==> src/rtl/clock_period_meter.sv <==
// clock_period_meter: measures high time, low time and period of a slow clock
// (sig_in) in clk_in cycles. Single-shot or continuous, with a dead-input timeout.
module clock_period_meter #(
    parameter int unsigned CNT_WIDTH = 23,
    parameter int unsigned MAX_COUNT = 2**CNT_WIDTH - 1
) (
    input  logic                 clk_in,
    input  logic                 reset,
    input  logic                 sig_in,
    input  logic                 start,
    input  logic                 continuous,
    output logic                 busy,
    output logic                 valid,
    output logic                 timeout,
    output logic [CNT_WIDTH-1:0] high_count,
    output logic [CNT_WIDTH-1:0] low_count,
    output logic [CNT_WIDTH:0]   period
);

    typedef enum logic [1:0] {
        ST_IDLE,
        ST_ARM,
        ST_MEAS_HIGH,
        ST_MEAS_LOW
    } state_t;

    localparam logic [CNT_WIDTH-1:0] LP_MAX = CNT_WIDTH'(MAX_COUNT);
    localparam logic [CNT_WIDTH-1:0] LP_ONE = CNT_WIDTH'(1);

    state_t                r_state;
    state_t                w_next_state;
    logic                  r_sync1;
    logic                  r_sync2;
    logic                  r_sig_d;
    logic                  w_rise;
    logic                  w_fall;
    logic                  w_at_max;
    logic                  w_busy;
    logic                  w_done;
    logic                  w_tmo_hit;
    logic [CNT_WIDTH-1:0]  r_cnt;
    logic [CNT_WIDTH-1:0]  r_high_hold;
    logic                  r_valid;
    logic                  r_timeout;
    logic [CNT_WIDTH-1:0]  r_high_count;
    logic [CNT_WIDTH-1:0]  r_low_count;
    logic [CNT_WIDTH:0]    r_period;

    // Two-flop synchronizer plus one history stage; both edges see the same latency.
    always_ff @(posedge clk_in) begin
        if (reset) begin
            r_sync1 <= 1'b0;
            r_sync2 <= 1'b0;
            r_sig_d <= 1'b0;
        end else begin
            r_sync1 <= sig_in;
            r_sync2 <= r_sync1;
            r_sig_d <= r_sync2;
        end
    end

    assign w_rise   = r_sync2 & ~r_sig_d;
    assign w_fall   = ~r_sync2 & r_sig_d;
    assign w_at_max = (r_cnt == LP_MAX);

    // State register.
    always_ff @(posedge clk_in) begin
        if (reset) begin
            r_state <= ST_IDLE;
        end else begin
            r_state <= w_next_state;
        end
    end

    // Next-state logic; an edge seen on the MAX_COUNT cycle beats the timeout.
    always_comb begin
        w_next_state = r_state;
        case (r_state)
            ST_IDLE: begin
                if (start) w_next_state = ST_ARM;
            end
            ST_ARM: begin
                if (w_rise)        w_next_state = ST_MEAS_HIGH;
                else if (w_at_max) w_next_state = ST_IDLE;
            end
            ST_MEAS_HIGH: begin
                if (w_fall)        w_next_state = ST_MEAS_LOW;
                else if (w_at_max) w_next_state = ST_IDLE;
            end
            ST_MEAS_LOW: begin
                if (w_rise)        w_next_state = continuous ? ST_MEAS_HIGH : ST_IDLE;
                else if (w_at_max) w_next_state = ST_IDLE;
            end
            default: w_next_state = ST_IDLE;
        endcase
    end

    // State-decoded outputs: busy, measurement complete, timeout abort.
    always_comb begin
        w_busy    = 1'b0;
        w_done    = 1'b0;
        w_tmo_hit = 1'b0;
        case (r_state)
            ST_ARM: begin
                w_busy    = 1'b1;
                w_tmo_hit = w_at_max & ~w_rise;
            end
            ST_MEAS_HIGH: begin
                w_busy    = 1'b1;
                w_tmo_hit = w_at_max & ~w_fall;
            end
            ST_MEAS_LOW: begin
                w_busy    = 1'b1;
                w_done    = w_rise;
                w_tmo_hit = w_at_max & ~w_rise;
            end
            default: begin
                w_busy    = 1'b0;
            end
        endcase
    end

    // Phase counter, sticky timeout and result registers; the counter saturates at MAX_COUNT.
    always_ff @(posedge clk_in) begin
        if (reset) begin
            r_cnt        <= '0;
            r_high_hold  <= '0;
            r_valid      <= 1'b0;
            r_timeout    <= 1'b0;
            r_high_count <= '0;
            r_low_count  <= '0;
            r_period     <= '0;
        end else begin
            r_valid <= w_done;
            if (r_state == ST_IDLE && start) begin
                r_timeout <= 1'b0;
            end else if (w_tmo_hit) begin
                r_timeout <= 1'b1;
            end
            case (r_state)
                ST_IDLE: begin
                    if (start) r_cnt <= '0;
                end
                ST_ARM: begin
                    if (w_rise)         r_cnt <= LP_ONE;
                    else if (!w_at_max) r_cnt <= r_cnt + LP_ONE;
                end
                ST_MEAS_HIGH: begin
                    if (w_fall) begin
                        r_high_hold <= r_cnt;
                        r_cnt       <= LP_ONE;
                    end else if (!w_at_max) begin
                        r_cnt <= r_cnt + LP_ONE;
                    end
                end
                ST_MEAS_LOW: begin
                    if (w_rise) begin
                        r_high_count <= r_high_hold;
                        r_low_count  <= r_cnt;
                        r_period     <= {1'b0, r_high_hold} + {1'b0, r_cnt};
                        r_cnt        <= LP_ONE;
                    end else if (!w_at_max) begin
                        r_cnt <= r_cnt + LP_ONE;
                    end
                end
                default: begin
                    r_cnt <= '0;
                end
            endcase
        end
    end

    assign busy       = w_busy;
    assign valid      = r_valid;
    assign timeout    = r_timeout;
    assign high_count = r_high_count;
    assign low_count  = r_low_count;
    assign period     = r_period;

endmodule

==> config.mk <==
export PLATFORM = asap7
export DESIGN_NAME = clock_period_meter
export DESIGN_NICKNAME = d
export VERILOG_FILES = /design/src/rtl/clock_period_meter.sv
export SDC_FILE = /design/constraint.sdc
export NUM_CORES = 1
export LEC_CHECK = 0
export ABC_AREA = 1
export BUFFER_PORTS_ARGS = -buffer_cell BUFx3_ASAP7_75t_R
export CAP_MARGIN = 20
export CORE_ASPECT_RATIO = 1.1
export CORE_MARGIN = 1
export CORE_UTILIZATION = 60
export CORNER = WC
export DETAILED_ROUTE_END_ITERATION = 6
export GPL_TIMING_DRIVEN = 0
export PLACE_DENSITY = 0.82
export SKIP_LAST_GASP = 1
export SLEW_MARGIN = 20
export SYNTH_ARGS = -nofsm -noshare
export SYNTH_HDL_FRONTEND = slang
export SYNTH_SLANG_ARGS = --single-unit
==> constraint.sdc <==
# times in ps, capacitances in fF
create_clock -name clk_in -period 560 [get_ports clk_in]
set_clock_uncertainty 15 [all_clocks]
set_input_delay 28 -clock clk_in [delete_from_list [all_inputs] [get_ports clk_in]]
set_output_delay 28 -clock clk_in [all_outputs]
set_load 10 [all_outputs]
==> summary.log, run 1 <==
INFO  power          pwr_total=0.000504W
INFO  power          share_clk_of_total_power=54.3%
INFO  critical_path  reg2regPathDepth=10
INFO  run_status     status=finished, final reports clean
INFO  critical_path  worst_ep_arrival_time=613ps
INFO  floorplan      core.rowCount=52
INFO  logic_synthesis yosys_register_bits=123
INFO  sta            setup_viol_count_final=0
INFO  placed_design  placedCellCount=1,105
INFO  sta            tns=0ps
INFO  cts            tritoncts=done
INFO  routing        drtPass1Iterations=3
INFO  power          share_of_total_power_consumed_by_net_switching=20.8%
INFO  routing        routed_wirelength=2180um
INFO  floorplan      start_util=61.0%
INFO  global_routing grt_usage=11.3%
INFO  routing        routed_wire_length_per_instance=1.89um
INFO  critical_path  timing.setup.critical_path_class=reg2reg
INFO  power          net-switching-power=0.000105W
INFO  global_routing global_route_wire_length_before_repair=3500um
INFO  sta            finalWorstPathRequiredPeriod=526ps
INFO  power          share_comb_of_total_power=4.5%
INFO  critical_path  crit_buf_inv=2
INFO  floorplan      io_pins=78
INFO  global_routing vias_in_the_first_global_route=7,295
INFO  cts            cts_root_buffer=BUFx4
INFO  routing        drtAntennaViolNets=0
INFO  logic_synthesis yosysUniqueCellTypes=34
INFO  cells_and_area nNetsFinal=1,039
INFO  job            timing.max_cap.violations=0
INFO  floorplan      core-area=180um2
INFO  placed_design  port-buffer-count=76
INFO  sta            final.period_utilization=94.0%
INFO  sta            timing.max_slew.rel_slack=51.2%
INFO  worst_hold_path holdPathStages=6
INFO  routing        via_count=7,708
INFO  power          power_density=3960nW/um2
INFO  critical_path  timing.critical_path.to_type=flop
INFO  critical_path  ff2ff_setup_slack=34ps
INFO  critical_path  worstPathCellList=BUFx4f -> INVx1 -> FAx1 -> NOR2x2 -> NAND2x2 -> AOI21x1 -> OAI21x1 -> OAI21x1 -> OR2x2 -> AOI21x1
INFO  cells_and_area fin_cells=1,150
INFO  placed_design  place.gp.congestion=0.558
INFO  power          seq_power_share=41.2%
INFO  sta            worst_slew_pin_slew=156ps
INFO  cts            cts.repair_timing.setup_buffer_count=0
INFO  critical_path  critPathRequiredTime=646ps
INFO  critical_path  critical_path_cell_count=10
INFO  routing        drt-initial-drc-count=90
INFO  critical_path  critPathMaxStageDelay=89ps
INFO  global_routing grt_max_degree=17
INFO  floorplan      dieArea=242um2
INFO  cells_and_area layout_common_cells=INVx1 (161), DFFHQNx1 (123), OA21x2 (110)
INFO  critical_path  critPathMaxFanout=5
INFO  routing        drc=0
INFO  power          internal_power=0.000397W
INFO  cts            clkSinkCount=123
INFO  cts            cts-buffers-inserted=17
INFO  cts            clk_latency=125ps
INFO  cells_and_area post-route-util=70.5%
INFO  sta            maxClockFrequency=1900MHz
INFO  logic_synthesis yosysSeqAreaShare=32.6%
INFO  cells_and_area area_delta_synth_final=15.6%
INFO  critical_path  startpoint_type=flop
INFO  cells_and_area layout_commonest_cell=INVx1
INFO  floorplan      fp.dieW=14.9um
INFO  cells_and_area layout-drive-gt1-share=41.2%
INFO  cells_and_area antenna_cells_inserted=0
INFO  cts            ctsResizeCount=0
INFO  logic_synthesis syn_nets=931
INFO  critical_path  critPathTopFamily=compound AO/OA/AOI/OAI gates
INFO  cts            clock_tree.buffer_depth=2
INFO  critical_path  crit_slowest_cell=FAx1
INFO  routing        post_drt_via_cell_ratio=6.70
INFO  sta            final-max-slew-violation-count=0
INFO  sta            grt_setup_unrepaired=no
INFO  logic_synthesis number_of_standard_cells_after_synthesis=925
INFO  cts            clk_pin_slew=22ps
INFO  cts            ctsHtreeMaxLevel=4
INFO  logic_synthesis synth_warnings=1
INFO  global_routing grt_overflow_total=0
INFO  worst_hold_path hold_path_class=in2reg
INFO  floorplan      die_height=16.2um
INFO  sta            fin_hold_ws=2.99ps
INFO  placed_design  final_hpwl_dp=1710um
INFO  power          static-leakage-power=2000nW
INFO  sta            timing_hold_violations_final=0
INFO  power          vdd_drop_max=1870uV
INFO  logic_synthesis syn_avg_cell_area=0.119um2
INFO  logic_synthesis netlist_area_pre_place=110um2
[kinds of logic (layout without fill, tap and decap cells)]
kind of cell             after synthesis  in the layout  synth area share, %
AO/OA/AOI/OAI                        272            272                 26.2
XOR/XNOR                              45             45                 6.61
adder cells (fa/ha/maj)                5              5                0.662
buffers and inverters                246            367                 12.9
flip-flops                           123            123                 32.6
AND/OR/NAND/NOR                      234            234                 21.1
[synth_stat cells, drive strengths merged]
master | count | area, um2
AND2 | 25 | 2.36
AND3 | 13 | 1.15
AO21 | 51 | 4.46
AOI21 | 53 | 6.18
AOI211 | 4 | 0.700
BUF | 72 | 6.31
DFFHQN | 123 | 35.9
FA | 1 | 0.204
INV | 174 | 7.83
MAJ | 4 | 0.525
NAND2 | 100 | 9.04
NAND3 | 12 | 2.32
NOR2 | 74 | 7.12
NOR3 | 4 | 0.642
OA21 | 110 | 11.2
OA211 | 23 | 2.68
OAI21 | 31 | 3.62
OR2 | 2 | 0.175
OR3 | 3 | 0.262
OR4 | 1 | 0.102
XNOR2 | 18 | 2.92
XOR2 | 27 | 4.36
[power groups by stage]
stage,logic [W],registers (W),clock network (W)
after floorplan,0.0000175,0.000215,0
after global placement,0.0000213,0.000215,0
after detailed placement,0.0000214,0.000215,0
after CTS,0.0000225,0.000208,0.000275
after global routing,0.0000235,0.000208,0.000283
final,0.0000225,0.000208,0.000274
[sequential cells by signal, indices dropped and copies added, names as in the netlist]
register     count
r_sig_d          1
low_count       23
r_sync2          1
period          24
high_count      23
r_state          2
r_cnt           23
timeout          1
r_sync1          1
r_high_hold     23
valid            1
[per-stage QoR]
step                worst slack [ps]  instance area [um2]
finish                          33.6                  127
global route                    13.9                  127
CTS                             34.3                  127
detailed placement              38.0                  120
global placement                41.9                  120
floorplan                       79.6                  110
[metal layers]
layer,GRT usage (%),routed length [um],vias to the layer above
M7,0,0,-
M6,0,0,0
M5,2.54,48,0
M4,2.94,185,67
M3,24.1,1120,351
M2,25.1,829,4206
M1,-,-,3084
[layout make-up]
class	instances	area, um2
plain buffers	72	6.31
clock buffers	25	5.93
clock inverters	7	0.642
fillers	941	53.2
inverters	174	7.83
multi-input cells	556	60.0
flip-flops and latches	123	35.9
well taps	104	3.03
repair buffers	89	7.60
[path summary, 6_finish.rpt]
check,end,startpoint
setup / recovery,period[16],r_cnt[1]
hold / removal,timeout,start
setup reg to reg,period[16],r_cnt[1]
hold reg to reg,r_sync2,r_sync1
[worst reg2reg max path: stages, from the launching register on]
cell	delay [ps]
DFFHQNx1	79
BUFx4f	39
INVx1	35
FAx1	89
NOR2x2	48
NAND2x2	29
AOI21x1	27
OAI21x1	53
OAI21x1	33
OR2x2	42
AOI21x1	17
[repair_timing]
item / in CTS / in global routing
hold buffers: 13 / 0
hold endpoints to repair: 16 / 0
endpoints found under the setup margin: 0 / 0
Power figures use the tool's default switching activity.
==> run 2, diff against run 1 <==
Settings changed: CORE_ASPECT_RATIO 1.1 to 1.25.
==> run 2 against run 1 <==
Compared with the run above: sequential power is essentially flat; via count shrank 1.6%; critical endpoint unchanged; final cell count rose by 0.61%; largest cell class unchanged; critical path type unchanged; sequential share of layout area hardly changed; maximum frequency rose by 0.83%; design area decreased by 0.14%; non-clock buffer count grew 1; largest power group unchanged; global-route usage is essentially flat; routed wire length barely moved; core utilization is 0.54 points higher; combinational power hardly changed.
==> summary.log, run 2 (same netlist as run 1, synthesis figures left out) <==
INFO  cells_and_area combined_area_of_the_multi_input_logic_cells=60.0um2 [unchanged]
INFO  floorplan      core.rowCount=55 [+5.8%]
INFO  cells_and_area nNetsFinal=1,040 [+0.096%]
INFO  cells_and_area antenna_cells_inserted=0 [unchanged]
INFO  floorplan      die_height=17.1um [+5.8%]
INFO  critical_path  crit_slowest_cell=FAx1
INFO  power          share_clk_of_total_power=52.8% [-1.5 points]
INFO  power          seq_power_share=42.5% [+1.3 points]
INFO  floorplan      core-area=179um2 [-0.90%]
INFO  cts            ctsHtreeMaxLevel=4 [unchanged]
INFO  routing        routed_wire_length_per_instance=1.88um [-0.70%]
INFO  routing        drtAntennaViolNets=0 [unchanged]
INFO  worst_hold_path hold_path_class=in2reg
INFO  routing        routed_wirelength=2180um [about the same]
INFO  power          internal_power=0.000380W [-4.3%]
INFO  sta            tns=0ps [unchanged]
INFO  cells_and_area regArea=35.9um2 [unchanged]
INFO  placed_design  place.gp.congestion=0.572 [+2.4%]
INFO  power          share_of_total_power_consumed_by_net_switching=21.7% [+0.98 points]
INFO  cts            cts-buffers-inserted=17 [unchanged]
INFO  power          share_comb_of_total_power=4.6% [about the same]
INFO  routing        via_count=7,582 [-1.6%]
INFO  cells_and_area layout_commonest_cell=INVx1
INFO  critical_path  timing.setup.critical_path_class=reg2reg
INFO  global_routing vias_in_the_first_global_route=7,255 [-0.55%]
INFO  critical_path  critPathRequiredTime=646ps [about the same]
INFO  global_routing grt_usage=11.3% [-0.031 points]
INFO  power          vdd_drop_max=1570uV [-16%]
INFO  sta            maxClockFrequency=1920MHz [+0.83%]
INFO  critical_path  startpoint_type=flop
INFO  cts            clkSinkCount=123 [unchanged]
INFO  placed_design  post_place_instance_area=120um2 [+0.15%]
INFO  cells_and_area area_delta_synth_final=15.5%
INFO  global_routing grt_overflow_total=0 [unchanged]
INFO  critical_path  critPathMaxFanout=5 [unchanged]
INFO  routing        drc=0 [unchanged]
INFO  power          power_density=3840nW/um2 [-3.0%]
INFO  cts            clk_latency=126ps [about the same]
INFO  cts            clk_pin_slew=22ps [about the same]
INFO  cells_and_area layout_common_cells=INVx1 (161), DFFHQNx1 (123), OA21x2 (110)
INFO  placed_design  port-buffer-count=76 [unchanged]
INFO  floorplan      fp.dieW=14.1um [-5.4%]
INFO  cells_and_area largest_reg_flops=24 [unchanged]
INFO  cells_and_area finalInstanceArea=127um2 [-0.14%]
INFO  floorplan      io_pins=78 [unchanged]
INFO  global_routing global_route_wire_length_before_repair=3470um [-0.94%]
INFO  floorplan      dieArea=242um2 [+0.12%]
INFO  cells_and_area num-fill-cells=937 [-0.43%]
INFO  run_status     status=finished, final reports clean
INFO  floorplan      start_util=61.5% [+0.55 points]
INFO  job            timing.max_cap.violations=0 [unchanged]
INFO  cells_and_area layout-drive-gt1-share=41.3% [+0.056 points]
INFO  sta            setup_viol_count_final=0 [unchanged]
INFO  sta            timing.max_slew.rel_slack=53.9% [+2.7 points]
INFO  global_routing grt_max_degree=17 [unchanged]
INFO  sta            finalWorstPathRequiredPeriod=522ps [-4.31 ps]
INFO  critical_path  worstPathCellList=BUFx4f -> INVx1 -> FAx1 -> NOR2x2 -> NAND2x2 -> AOI21x1 -> OAI21x1 -> OAI21x1 -> OR2x2 -> AOI21x1
INFO  placed_design  final_hpwl_dp=1710um [about the same]
INFO  sta            grt_setup_unrepaired=no
INFO  routing        post_drt_via_cell_ratio=6.55 [-2.2%]
INFO  sta            worst_slew_pin_slew=147ps [-8.79 ps]
INFO  cts            clock_tree.buffer_depth=2 [unchanged]
INFO  cts            cts_root_buffer=BUFx4
INFO  sta            timing_hold_violations_final=0 [unchanged]
INFO  routing        drt-initial-drc-count=89 [-1.1%]
INFO  power          net-switching-power=0.000106W [+1.5%]
INFO  sta            final.period_utilization=93.2% [-0.77 points]
INFO  cts            tritoncts=done
INFO  critical_path  timing.critical_path.to_type=flop
INFO  critical_path  worst_ep_arrival_time=608ps [-5 ps]
INFO  sta            final-max-slew-violation-count=0 [unchanged]
INFO  critical_path  critPathMaxStageDelay=85ps [-4 ps]
INFO  power          static-leakage-power=1990nW [-0.50%]
INFO  routing        drtPass1Iterations=4 [+1]
-- run 2: cell count changes in the layout (fill, tap and decap cells not counted) --
cell,previous run,this run
BUFx24,4,3
BUFx10,20,18
BUFx2,62,63
INVx5,3,4
INVx6,1,2
INVx3,5,3
BUFx4f,3,6
-- run 2: metal layers --
layer / track usage (%) / part of all wire, % / up-vias / routed length (um)
M1: - / - / 3085 / -
M2: 23.5 / 36 / 4088 / 780
M3: 25.3 / 55 / 346 / 1190
M4: 2.86 / 7.6 / 63 / 165
M5: 2.68 / 1.9 / 0 / 42
M6: 0 / 0 / 0 / 0
M7: 0 / 0 / - / 0
-- run 2: final timing paths --
kind         startpoint    endpoint  slack (ps)  cells after the start
min reg2reg     r_sync1     r_sync2          58                      1
max            r_cnt[1]  period[16]          38                     10
min          continuous  r_state[1]           9                      6
max reg2reg    r_cnt[1]  period[16]          38                     10
-- run 2: power groups by stage --
stage	Clock, W	Sequential, W	Combinational, W
2_1_floorplan	0	0.000215	0.0000175
3_3_place_gp	0	0.000215	0.0000214
3_5_place_dp	0	0.000215	0.0000214
4_1_cts	0.000259	0.000208	0.0000226
5_1_grt	0.000267	0.000208	0.0000236
6_report	0.000258	0.000208	0.0000227
-- run 2: what timing repair did --
action | in CTS | in global routing
setup buffers | 0 | 0
endpoints found under the hold margin | 16 | 1
hold buffers | 13 | 1
resized for setup | 0 | 0
-- run 2: area by class of cell --
type	count	area share, %
clock inverter	7	0.562
tap	110	2.52
inverter	174	6.16
buffer	72	4.97
multi-input combinational	556	47.2
timing repair buffer	90	6.03
sequential	123	28.2
clock buffer	25	4.28
-- run 2: worst max-delay path, delay by kind of cell, from the launching register on --
| family | cells | cell delay (ps) |
|---|---|---|
| and+or+nand+nor | 3 | 118 |
| adders and majority gates | 1 | 85 |
| DFF | 1 | 79 |
| buffers and inverters | 2 | 73 |
| AOI/OAI and AO/OA | 4 | 126 |
-- run 2: through the flow --
step,instances,total power (W),setup WS (ps),hold slack [ps],utilization (%)
final,1157,0.000489,37.9,9.45,71.1
after global routing,1157,0.000498,13.3,2.67,71.1
after CTS,1156,0.000489,36.9,0.727,71.0
after detailed placement,1111,0.000236,40.9,39.9,67.1
after global placement,1111,0.000236,43.0,38.9,67.1
after floorplan,925,0.000232,79.6,15.7,-
==> run 3, diff against run 2 <==
Settings changed: CELL_PAD_IN_SITES_DETAIL_PLACEMENT set to 1, CELL_PAD_IN_SITES_GLOBAL_PLACEMENT set to 1, CORE_UTILIZATION 60 to 47, PLACE_DENSITY 0.82 to 0.86.
==> run 3 against run 2 <==
Compared with the run above: design area up 0.88%; non-clock buffer count unchanged; setup slack worse by 12 ps; maximum frequency is 2.3% lower; first-iteration DRC count fell by 49%; die area grew 24%.
==> summary.log, run 3 (same netlist as run 1, synthesis figures left out) <==
INFO  run_status     status=finished, final reports clean
INFO  routing        detail_route.wirelength.m2=895um [+15%]
INFO  cts            cts.repair_timing.setup_buffer_count=0 [unchanged]
INFO  cells_and_area post-route-util=55.4% [-16 points]
INFO  global_routing vias_in_the_first_global_route=7,763 [+7.0%]
INFO  cells_and_area area_delta_synth_final=16.5%
INFO  routing        routed_wire_length_per_instance=2.08um [+11%]
INFO  cts            tritoncts=done
INFO  floorplan      io_pins=78 [unchanged]
INFO  cts            cts_root_buffer=BUFx4
INFO  global_routing grt_overflow_total=0 [unchanged]
INFO  cells_and_area layout-drive-gt1-share=41.3% [unchanged]
INFO  sta            fin_hold_ws=10.5ps [+1.08 ps]
INFO  sta            timing_hold_violations_final=0 [unchanged]
INFO  critical_path  reg2regPathDepth=10 [unchanged]
INFO  power          static-leakage-power=2010nW [+0.79%]
INFO  cts            holdBufCountCts=14 [+1]
INFO  global_routing global_route_wire_length_before_repair=3860um [+11%]
INFO  cells_and_area finalInstanceArea=128um2 [+0.88%]
INFO  placed_design  port-buffer-count=76 [unchanged]
INFO  placed_design  final_hpwl_dp=1920um [+12%]
INFO  floorplan      core.rowCount=63 [+15%]
INFO  placed_design  place_worst_setup_slack=34.2ps [-6.69 ps]
INFO  placed_design  place.gp.congestion=0.579 [+1.2%]
INFO  cells_and_area layout_common_cells=INVx1 (161), DFFHQNx1 (123), OA21x2 (110)
INFO  critical_path  critPathRequiredTime=645ps [about the same]
INFO  cells_and_area nNetsFinal=1,040 [unchanged]
INFO  sta            maxClockFrequency=1870MHz [-2.3%]
INFO  sta            setup_viol_count_final=0 [unchanged]
INFO  routing        drtPass1Iterations=4 [unchanged]
INFO  floorplan      core-area=231um2 [+29%]
INFO  global_routing grt_max_degree=17 [unchanged]
INFO  placed_design  post_place_instance_area=120um2 [+0.39%]
INFO  routing        drtAntennaViolNets=0 [unchanged]
INFO  sta            tns=0ps [unchanged]
INFO  floorplan      die_height=19.1um [+11%]
INFO  routing        drt-initial-drc-count=45 [-49%]
INFO  critical_path  critPathMaxFanout=5 [unchanged]
INFO  cells_and_area largest_reg_flops=24 [unchanged]
INFO  cts            ctsResizeCount=0 [unchanged]
INFO  sta            final-max-slew-violation-count=0 [unchanged]
INFO  sta            worst_slew_pin_slew=152ps [+4.09 ps]
INFO  global_routing grt_usage=10.2% [-1.1 points]
INFO  power          power_density=4020nW/um2 [+4.5%]
INFO  sta            finalWorstPathRequiredPeriod=534ps [+12.1 ps]
INFO  cts            ctsHtreeMaxLevel=4 [unchanged]
INFO  cts            clkSinkCount=123 [unchanged]
INFO  sta            timing.max_slew.rel_slack=52.6% [-1.3 points]
INFO  routing        routed_wirelength=2440um [+12%]
INFO  routing        via_count=7,620 [+0.50%]
INFO  critical_path  startpoint_type=flop
INFO  floorplan      start_util=47.5% [-14 points]
INFO  worst_hold_path hold_path_class=in2reg
INFO  floorplan      dieArea=300um2 [+24%]
INFO  cts            clk_latency=126ps [about the same]
INFO  cts            cts-buffers-inserted=17 [unchanged]
INFO  critical_path  worst_ep_arrival_time=619ps [+11 ps]
INFO  sta            grt_setup_unrepaired=no
INFO  routing        post_drt_via_cell_ratio=6.50 [-0.87%]
INFO  sta            postLayoutSetupSlackWorst=25.8ps [-12.1 ps]
INFO  job            timing.max_cap.violations=0 [unchanged]
INFO  cts            clock_tree.buffer_depth=2 [unchanged]
INFO  critical_path  timing.setup.critical_path_class=reg2reg
INFO  routing        m3WireLength=1370um [+15%]
INFO  critical_path  timing.critical_path.to_type=flop
INFO  floorplan      fp.dieW=15.7um [+11%]
INFO  routing        drc=0 [unchanged]
INFO  cells_and_area layout_commonest_cell=INVx1
INFO  cts            clk_pin_slew=23ps [about the same]
INFO  cells_and_area antenna_cells_inserted=0 [unchanged]
INFO  power          vdd_drop_max=2140uV [+36%]
INFO  routing        routed-wl-m4=121um [-27%]
INFO  sta            final.period_utilization=95.4% [+2.2 points]
INFO  worst_hold_path holdPathStages=6 [unchanged]
## run 3: power by group
part	internal, W	switching [W]	total (W)
Combinational	0.00000774	0.0000136	0.0000229
Clock	0.000196	0.0000879	0.000284
Sequential	0.000207	0.000000750	0.000208
Total	0.000411	0.000102	0.000515
## run 3: path summary, 6_finish.rpt
| kind | start | to | slack (ps) |
|---|---|---|---|
| setup / recovery | r_cnt[1] | period[16] | 26 |
| hold / removal | continuous | r_state[1] | 11 |
| setup reg to reg | r_cnt[1] | period[16] | 26 |
| hold reg to reg | r_sync1 | r_sync2 | 58 |
## run 3: per-layer routing
layer / track usage, % / part of all wire (%)
M6: 0 / 0
M7: 0 / 0
M3: 24.0 / 56
M4: 2.27 / 5.0
M2: 20.0 / 37
M5: 2.67 / 2.5
## run 3: critical path: stages (launching register included)
cell and delay, ps:
DFFHQNx1 78, BUFx4f 38, INVx1 37, FAx1 88
NOR2x2 47, NAND2x2 31, AOI21x1 28, OAI21x1 51
OAI21x1 32, OR2x2 42, AOI21x1 17
## run 3: cell type report
cell class | instances | area [um2]
clock buffers | 29 | 6.59
clock inverters | 3 | 0.219
multi-input cells | 556 | 60.0
repair buffers | 90 | 7.67
flip-flops and latches | 123 | 35.9
plain buffers | 72 | 6.31
fillers | 1723 | 103
inverters | 174 | 7.83
well taps | 126 | 3.67
## run 3: through the flow
stage | total power (W) | std cells
finish | 0.000515 | 1173
global placement | 0.000236 | 1127
floorplan | 0.000232 | 925
global route | 0.000525 | 1173
detailed placement | 0.000236 | 1127
CTS | 0.000517 | 1173
